**src/rtl/motor_pwm_ramp.sv**
```systemverilog
// Soft-start H-bridge driver: 1 kHz / 1 % PWM from a 100 kHz tick, ramped duty, zero-crossing reversal, short-brake.
// Latency: pins are registered one sysclk after the tick or state change that causes them; brake reaches the pins in 2 cycles.
// Backpressure: none; the block free-runs and samples its request inputs every cycle.
module motor_pwm_ramp #(
  parameter int PERIOD_TICKS = 100,
  parameter int RAMP_DIV     = 10
) (
  input  logic       sysclk,
  input  logic       reset,
  input  logic       i_100khz_clk,
  input  logic [6:0] i_duty_target,
  input  logic       i_run,
  input  logic       i_dir,
  input  logic       i_brake,
  output logic       o_pwm,
  output logic       o_in1,
  output logic       o_in2,
  output logic [6:0] o_duty_now,
  output logic       o_busy,
  output logic [1:0] o_state
);

  localparam int PWM_W  = (PERIOD_TICKS > 1) ? $clog2(PERIOD_TICKS) : 1;
  localparam int RAMP_W = (RAMP_DIV > 1) ? $clog2(RAMP_DIV) : 1;

  localparam logic [PWM_W-1:0]  PWM_LAST  = PWM_W'(PERIOD_TICKS - 1);
  localparam logic [RAMP_W-1:0] RAMP_LAST = RAMP_W'(RAMP_DIV - 1);
  localparam logic [6:0]        DUTY_FULL = 7'(PERIOD_TICKS);

  typedef enum logic [1:0] {
    IDLE  = 2'd0,
    RAMP  = 2'd1,
    RUN   = 2'd2,
    BRAKE = 2'd3
  } state_t;

  state_t            state;
  state_t            state_next;

  logic              clk_q;
  logic              tick;

  logic [PWM_W-1:0]  pwm_cnt;
  logic              pwm_wrap;
  logic [6:0]        duty_shadow;

  logic [6:0]        duty_q;
  logic [6:0]        duty_next;
  logic [RAMP_W-1:0] ramp_cnt;
  logic [RAMP_W-1:0] ramp_next;
  logic              ramp_wrap;
  logic              dir_q;
  logic              dir_next;
  // Dead interval after a reversal: both bridge inputs low for one step.
  logic              dead_q;
  logic              dead_next;

  logic [6:0]        tgt_clamp;
  logic [6:0]        tgt;
  logic              drive;

  // Edge-detect the prescaler square wave; it is only ever sampled as data.
  always_ff @(posedge sysclk) begin
    if (reset) begin
      clk_q <= 1'b0;
    end else begin
      clk_q <= i_100khz_clk;
    end
  end

  assign tick      = i_100khz_clk & ~clk_q;
  assign pwm_wrap  = tick && (pwm_cnt == PWM_LAST);
  assign ramp_wrap = tick && (ramp_cnt == RAMP_LAST);

  // PWM period counter; the duty shadow only reloads at the wrap so a period is never cut short.
  always_ff @(posedge sysclk) begin
    if (reset || i_brake || (state == BRAKE)) begin
      pwm_cnt     <= '0;
      duty_shadow <= '0;
    end else if (tick) begin
      if (pwm_wrap) begin
        pwm_cnt     <= '0;
        duty_shadow <= duty_q;
      end else begin
        pwm_cnt     <= pwm_cnt + PWM_W'(1);
      end
    end
  end

  // Effective target: clamped request, forced to zero on run drop or while a reversal is pending.
  always_comb begin
    tgt_clamp = (i_duty_target > DUTY_FULL) ? DUTY_FULL : i_duty_target;
    tgt       = tgt_clamp;
    if (!i_run || ((i_dir != dir_q) && (duty_q != 7'd0))) begin
      tgt = 7'd0;
    end
  end

  // Next-state and ramp datapath; brake overrides every state.
  always_comb begin
    state_next = state;
    duty_next  = duty_q;
    ramp_next  = ramp_cnt;
    dir_next   = dir_q;
    dead_next  = dead_q;

    case (state)
      IDLE: begin
        duty_next = 7'd0;
        ramp_next = '0;
        dead_next = 1'b0;
        if (i_run && (tgt != 7'd0)) begin
          dir_next   = i_dir;
          state_next = RAMP;
        end
      end

      RAMP: begin
        if (tick) begin
          ramp_next = ramp_wrap ? '0 : ramp_cnt + RAMP_W'(1);
        end
        if (ramp_wrap) begin
          dead_next = 1'b0;
          if (duty_q < tgt) begin
            duty_next = duty_q + 7'd1;
          end else if (duty_q > tgt) begin
            duty_next = duty_q - 7'd1;
          end
        end

        if ((duty_q != 7'd0) && (duty_q == tgt)) begin
          state_next = RUN;
          ramp_next  = '0;
        end else if (duty_q == 7'd0) begin
          if (!i_run) begin
            state_next = IDLE;
          end else if (i_dir != dir_q) begin
            // Zero crossing reached: flip direction and restart the step interval as a dead time.
            dir_next  = i_dir;
            dead_next = 1'b1;
            duty_next = 7'd0;
            ramp_next = '0;
          end else if (tgt == 7'd0) begin
            state_next = IDLE;
          end
        end
      end

      RUN: begin
        ramp_next = '0;
        if (tgt != duty_q) begin
          state_next = RAMP;
        end
      end

      BRAKE: begin
        duty_next = 7'd0;
        ramp_next = '0;
        dead_next = 1'b0;
        if (!i_brake) begin
          state_next = IDLE;
        end
      end

      default: begin
        state_next = IDLE;
      end
    endcase

    if (i_brake) begin
      state_next = BRAKE;
      duty_next  = 7'd0;
      ramp_next  = '0;
      dead_next  = 1'b0;
      dir_next   = dir_q;
    end
  end

  // State and ramp datapath registers.
  always_ff @(posedge sysclk) begin
    if (reset) begin
      state    <= IDLE;
      duty_q   <= 7'd0;
      ramp_cnt <= '0;
      dir_q    <= 1'b0;
      dead_q   <= 1'b0;
    end else begin
      state    <= state_next;
      duty_q   <= duty_next;
      ramp_cnt <= ramp_next;
      dir_q    <= dir_next;
      dead_q   <= dead_next;
    end
  end

  assign drive = (state == RAMP) || (state == RUN);

  // Registered pin drive: PWM only while driving, bridge per latched direction, short-brake high-high.
  always_ff @(posedge sysclk) begin
    if (reset) begin
      o_pwm <= 1'b0;
      o_in1 <= 1'b0;
      o_in2 <= 1'b0;
    end else begin
      o_pwm <= drive && (7'(pwm_cnt) < duty_shadow);
      o_in1 <= (state == BRAKE) || (drive && !dead_q && !dir_q);
      o_in2 <= (state == BRAKE) || (drive && !dead_q && dir_q);
    end
  end

  assign o_duty_now = duty_q;
  assign o_busy     = (state == RAMP);
  assign o_state    = state;

endmodule

```
**config.mk**
```make
export PLATFORM = asap7
export DESIGN_NAME = motor_pwm_ramp
export DESIGN_NICKNAME = d
export VERILOG_FILES = /design/src/rtl/motor_pwm_ramp.sv
export SDC_FILE = /design/constraint.sdc
export NUM_CORES = 1
export LEC_CHECK = 0
export BUFFER_PORTS_ARGS = -buffer_cell BUFx3_ASAP7_75t_R
export CORE_MARGIN = 1
export CORE_UTILIZATION = 43
export CORNER = WC
export CTS_BUF_LIST = BUFx4_ASAP7_75t_R BUFx8_ASAP7_75t_R BUFx16f_ASAP7_75t_R
export DETAILED_ROUTE_END_ITERATION = 6
export GPL_ROUTABILITY_DRIVEN = 0
export MAX_ROUTING_LAYER = M5
export PLACE_DENSITY_LB_ADDON = 0.25
export SYNTH_ARGS = -nofsm -noshare
export SYNTH_HDL_FRONTEND = slang
export SYNTH_SLANG_ARGS = --single-unit
```
**constraint.sdc**
```tcl
# times in ps, capacitances in fF
create_clock -name sysclk -period 925 [get_ports sysclk]
set_clock_uncertainty 15 [all_clocks]
set_input_delay 277.5 -clock sysclk [delete_from_list [all_inputs] [get_ports sysclk]]
set_output_delay 277.5 -clock sysclk [all_outputs]
set_load 10 [all_outputs]
```
Word level (Yosys, flattened, before mapping)
Cells that the tools add are included.
W data, S select, Z words.

word-level totals
  logic and storage cells = 110
  bits in registers = 33
  input port bits = 13
  output and inout port bits = 13

operators by class
  multiplexer cells = 39
  magnitude comparators = 4
  reduce and logical (&&, ||, !) cells = 31
  bitwise logic cells = 3
  eq/ne operators = 18
  add/sub/neg operators = 4

operators with widths
  operator               count
  $mux W7                10
  $mux W4                6
  $mux W2                8
  $add A7 B1 Y7 const B  2
  $logic_not A7 Y1       2
  $lt A7 B7 Y1           2
  $pmux W7 S2            1
  $reduce_bool A7 Y1     2
  $mux W1                10
  $logic_and A1 B1 Y1    9
  $pmux W2 S4            1
  $pmux W4 S2            1
  $eq A7 B7 Y1           1
  $eq A7 B7 Y1 const B   1
  $gt A7 B7 Y1           1
  $gt A7 B7 Y1 const B   1
  $ne A7 B7 Y1           1
  $reduce_and A7 Y1      1
  $sub A7 B1 Y7 const B  1
  $logic_or A1 B1 Y1     6
  $ne A2 B2 Y1 const B   3
  $ne A3 B3 Y1 const B   2
  $ne A5 B3 Y1 const B   1
  $ne A5 B4 Y1 const B   1
  17 further kinds       25

Depth between registers and ports, before layout
  word-level depth = 13
  gate-level depth with buffers = 10
  mapped depth without buffers = 8

Worst setup path before layout
Ideal clock, no wire load.

  kind = in2reg
  from = in i_duty_target[2]
  to = reg duty_q[3], in the netlist o_duty_now[3]
  required time = 880.9 ps
  path slack = 173.6 ps
  data arrival time = 707.3 ps
  buffers on the path = 1
  library setup time = 29.1 ps
  stages = 9
  path through = BUFx2 -> OR3x1 -> AND2x2 -> OR3x1 -> MAJx2 -> AOI211x1 -> AND5x1 -> OR3x1 -> AND3x2

between the ends
  cells in the longest elaborated chain, start to end = 12
  elaborated cells on any way between the ends = 15
  classes of those cells = 3 x order compare; 1 x eq/ne; 10 x mux; 1 x reduce/logical

ends and longest elaborated chain
  element                 line  source
  start: declaration      11    input logic [6:0] i_duty_target,
  $gt A7 B7 Y1            92    tgt_clamp = (i_duty_target > DUTY_FULL) ? DUTY_FULL : i_duty_target;
  $mux W7 *               92
  $mux W7 *               94    if (!i_run || ((i_dir != dir_q) && (duty_q != 7'd0))) begin
  $gt A7 B7 Y1            126   end else if (duty_q > tgt) begin
  $mux W7                 126
  $mux W7                 124   if (duty_q < tgt) begin
  $mux W7                 122   if (ramp_wrap) begin
  $mux W7                 137   end else if (i_dir != dir_q) begin
  $mux W7                 135   if (!i_run) begin
  $mux W7                 134   end else if (duty_q == 7'd0) begin
  $mux W7 *               131   if ((duty_q != 7'd0) && (duty_q == tgt)) begin
  $pmux W7 S2 *           107   case (state)
  end signal: assignment  189   duty_q <= duty_next;
  end: declaration        47    logic [6:0] duty_q;

Mark *: on every way between the ends. The rest lies on a longest branch, timed or not.
A chain may end at the register's enable or synchronous reset.

Final worst setup path
  from = in i_run
  to = reg duty_q[3], in the netlist o_duty_now[3]

between the ends
  cells in the longest elaborated chain, start to end = 12
  elaborated cells on any way between the ends = 15
  classes of those cells = 2 x order compare; 1 x eq/ne; 9 x mux; 3 x reduce/logical

ends and longest elaborated chain
  element             line  source
  start: declaration  12    input logic i_run,
  $logic_not A1 Y1    --
  $logic_or A1 B1 Y1  94
  $mux W7             94
  $gt A7 B7 Y1        126
  $mux W7             126
  $mux W7             124
  $mux W7             122
  $mux W7             137
  $mux W7             135
  $mux W7             134
  $mux W7 *           131
  $pmux W7 S2 *       107

Marks and branches as above.

==> flow_metrics.tcl <==
set metrics [dict create \
    synth-simple-area-share_pct 29.5 \
    synth-xor-area-share_pct 4.40 \
    dieArea_sq_um 126 \
    num_antenna_cells 0 \
    drt_iter0_markers 66 \
    clockPowerShare_pct 31.5 \
    synth_adder_area_share_pct 1.80 \
    cp_top_family "compound AO/OA/AOI/OAI gates" \
    grt_max_degree 18 \
    crit_type "in2reg" \
    synth_compound_area_share_pct 26.6 \
    ios 26 \
    comb_power_share_pct 22.1 \
    fmax_mhz 1420 \
    synth-warning-count 1 \
    slowest_delay_ps 84 \
    grt_pass1_vias 2441 \
    yosys.cell_types.count 45 \
    setup_viol 0 \
    cp.buffers_inverters 1 \
    p_per_area_mw_per_mm2 1940 \
    finalCritPeriodShare_pct 76.0 \
    syn_to_final_growth_pct 6.24 \
    syn_nets 316 \
    syn_area_sq_um 36.4 \
    hold_buffers 0 \
    cap_violations 0 \
    sw_frac_of_total_pct 28.1 \
    rows 33 \
    hold_class "reg2reg" \
    min_period_ps 703 \
    path_depth 9 \
    cts_buffers 5 \
    hold_viol 0 \
    power_leakage_nw 515 \
    grt_pass1_wl_mm 1.08 \
    maxSlewHeadroom_pct 35.0 \
    drt_wl_total_um 642 \
    fin_nets 321 \
    cts_tree "done" \
    worstPathCellList "BUFx3 -> AND4x1 -> AOI22x1 -> AO21x1 -> AO222x2 -> AOI211x1 -> AND5x1 -> OR3x1 -> AND3x2" \
    rr_startpoint "o_duty_now[1]$_SDFFE_PP0P_" \
    clk_pin_slew_ps 32 \
    synthCells 303 \
    drc 0 \
    clock-sinks 33 \
    seq_area_frac_synth_pct 26.4 \
    worst_pin_slew_ps 208 \
    finalSetupTns_ps 0 \
    grt_remaining_overflow 0 \
    startpoint "i_run" \
    vias 2568 \
    seq_power_share_pct 46.5 \
    drive_above_1_share_pct 38.8 \
    ys_ff_latch 33 \
    rsz0062_at_grt "false" \
    cts_root_buf "BUFx4" \
    clock_latency_ps 79 \
    postCtsSetupRepairBufs 0 \
    avgSynthCellArea_sq_um 0.120 \
    switchingPower_uw 21.1 \
    core_sq_um 81.3 \
    reg2regPathDepth 8 \
    worstPathArrival_ps 748 \
    dp_cells 367 \
    cp-start-kind "input port" \
    crit_path_end "o_duty_now[3]$_SDFFE_PP0P_" \
    worstPathRequired_ps 970 \
    outcome "finished, final reports clean" \
    drtAntennaViolNets 0 \
    critical-path-slowest-cell "AND5x1" \
    intPower_uw 53.5 \
    wire_per_inst_um 1.71 \
    cp-end-kind "register" \
    ctsResizeCount 0 \
    viasPerCell 6.85 \
    reg2reg_slack_ps 251 \
    fin_cells 375 \
    finalMaxSlewViolations 0 \
    first_pass_iters 4 \
    die_x_um 11.2 \
    grt_usage_pct 8.46 \
    ir_drop_mv 0.470 \
    synth_comb_area_leader "simple AND/OR/NAND/NOR gates" \
    dieHeight_um 11.2 \
    h-tree-depth 2 \
    dp_hpwl_um 497 \
    cts.path.max_buffers 2 \
    power_uw 75.1 \
    r2r-end "o_duty_now[3]$_SDFFE_PP0P_" \
    io_buffers 25 \
    critPathMaxFanout 9 \
    initial_core_util_pct 44.8 \
]
metal layers:
layer  up-vias  wire length (um)  GRT usage [%]
M7           -                 0              -
M6           0                 0              -
M5           0                18           1.99
M4          20                27           1.14
M3          91               317           13.1
M2        1382               279           15.3
M1        1075                 -              -
cell type report:
cell class              count  area [sq um]
inverters                  30          1.40
repair buffers             25          2.19
multi-input cells         213          22.7
clock buffers               7         0.787
flip-flops and latches     33          9.62
clock inverters             1        0.0729
fillers                   462          42.6
well taps                  66          1.92
registers in the layout (all words and copies together), names as in the netlist:
signal	count
o_state	2
clk_q	1
o_in2	1
o_in1	1
o_pwm	1
ramp_cnt	4
dead_q	1
dir_q	1
duty_shadow	7
o_duty_now	7
pwm_cnt	7
kinds of logic (layout without fill, tap and decap cells):
| logic type | Yosys count | after routing |
|---|---|---|
| simple gates | 116 | 116 |
| buf+inv | 57 | 63 |
| fa+ha+maj | 5 | 5 |
| xor+xnor | 10 | 10 |
| compound gates | 82 | 82 |
| flops | 33 | 33 |
cells in the final DEF (no fill, tap or decap), types with 10 or more instances in the layout:
cell and count:
OA211x2 15, AO21x1 17, AND3x1 19, INVx1 24
BUFx3 25, AND2x2 18, NAND2x1 21, DFFHQNx1 33
OR3x1 19, NOR2x1 12, OAI21x1 11, OA21x2 10
worst min-delay path by stage:
stage | depth (start not counted) | slack, ps | to | startpoint
detailed placement | 1 | 90 | pwm_cnt[0]$_SDFFE_PP0P_ | pwm_cnt[0]$_SDFFE_PP0P_
floorplan | 1 | 81 | pwm_cnt[0]$_SDFFE_PP0P_ | pwm_cnt[0]$_SDFFE_PP0P_
global route | 1 | 93 | pwm_cnt[0]$_SDFFE_PP0P_ | pwm_cnt[0]$_SDFFE_PP0P_
finish | 1 | 88 | pwm_cnt[0]$_SDFFE_PP0P_ | pwm_cnt[0]$_SDFFE_PP0P_
global placement | 1 | 88 | pwm_cnt[0]$_SDFFE_PP0P_ | pwm_cnt[0]$_SDFFE_PP0P_
CTS | 1 | 90 | pwm_cnt[0]$_SDFFE_PP0P_ | pwm_cnt[0]$_SDFFE_PP0P_
worst reg2reg max path, stage delays in order (launching register included):
cell and delay (ps):
DFFHQNx1 151, AND4x2 103, AOI22x1 48, AO21x1 43, AO222x2 66, AOI211x1 80, AND5x1 85, OR3x1 30
AND3x2 40
synthesized netlist by cell type (all sizes together):
library cell / n / area [sq um]
DFFHQN: 33 / 9.62
INV: 30 / 1.40
BUF: 27 / 2.70
NAND2: 21 / 1.84
AND3: 20 / 1.76
OR3: 20 / 1.76
AND2: 19 / 1.72
AO21: 19 / 1.69
OA211: 15 / 1.75
NOR2: 12 / 1.05
OAI21: 11 / 1.28
OA21: 10 / 1.02
AND4: 7 / 0.773
AOI21: 6 / 0.700
OR2: 6 / 0.525
XOR2: 6 / 0.962
MAJ: 5 / 0.656
AO32: 4 / 0.467
AOI22: 4 / 0.583
OR4: 4 / 0.423
XNOR2: 4 / 0.642
AND5: 3 / 0.350
AO22: 3 / 0.408
AOI211: 3 / 0.525
AO222: 2 / 0.350
OR5: 2 / 0.233
AO211: 1 / 0.233
AO31: 1 / 0.233
AO33: 1 / 0.146
NAND3: 1 / 0.160
NOR3: 1 / 0.160
OA33: 1 / 0.146
OAI22: 1 / 0.146
per-stage QoR:
stage / util [%] / setup WS (ps) / area, sq um / hold WS [ps]
6_report: 47.6 / 222 / 38.7 / 88.1
5_1_grt: 47.6 / 207 / 38.7 / 93.2
4_1_cts: 47.6 / 224 / 38.7 / 90.3
3_5_place_dp: 46.5 / 135 / 37.8 / 89.9
3_3_place_gp: 46.5 / 139 / 37.8 / 87.8
2_1_floorplan: - / 174 / 36.4 / 81.0
power groups by stage:
| stage | logic [mW] | clock network [mW] | registers, mW |
|---|---|---|---|
| 2_1_floorplan | 0.0149 | 0 | 0.0356 |
| 6_report | 0.0166 | 0.0236 | 0.0349 |
| 5_1_grt | 0.0174 | 0.0248 | 0.0349 |
| 3_5_place_dp | 0.0166 | 0 | 0.0362 |
| 3_3_place_gp | 0.0166 | 0 | 0.0362 |
| 4_1_cts | 0.0167 | 0.0239 | 0.0349 |
No activity file was read; power rests on OpenSTA's default activity.
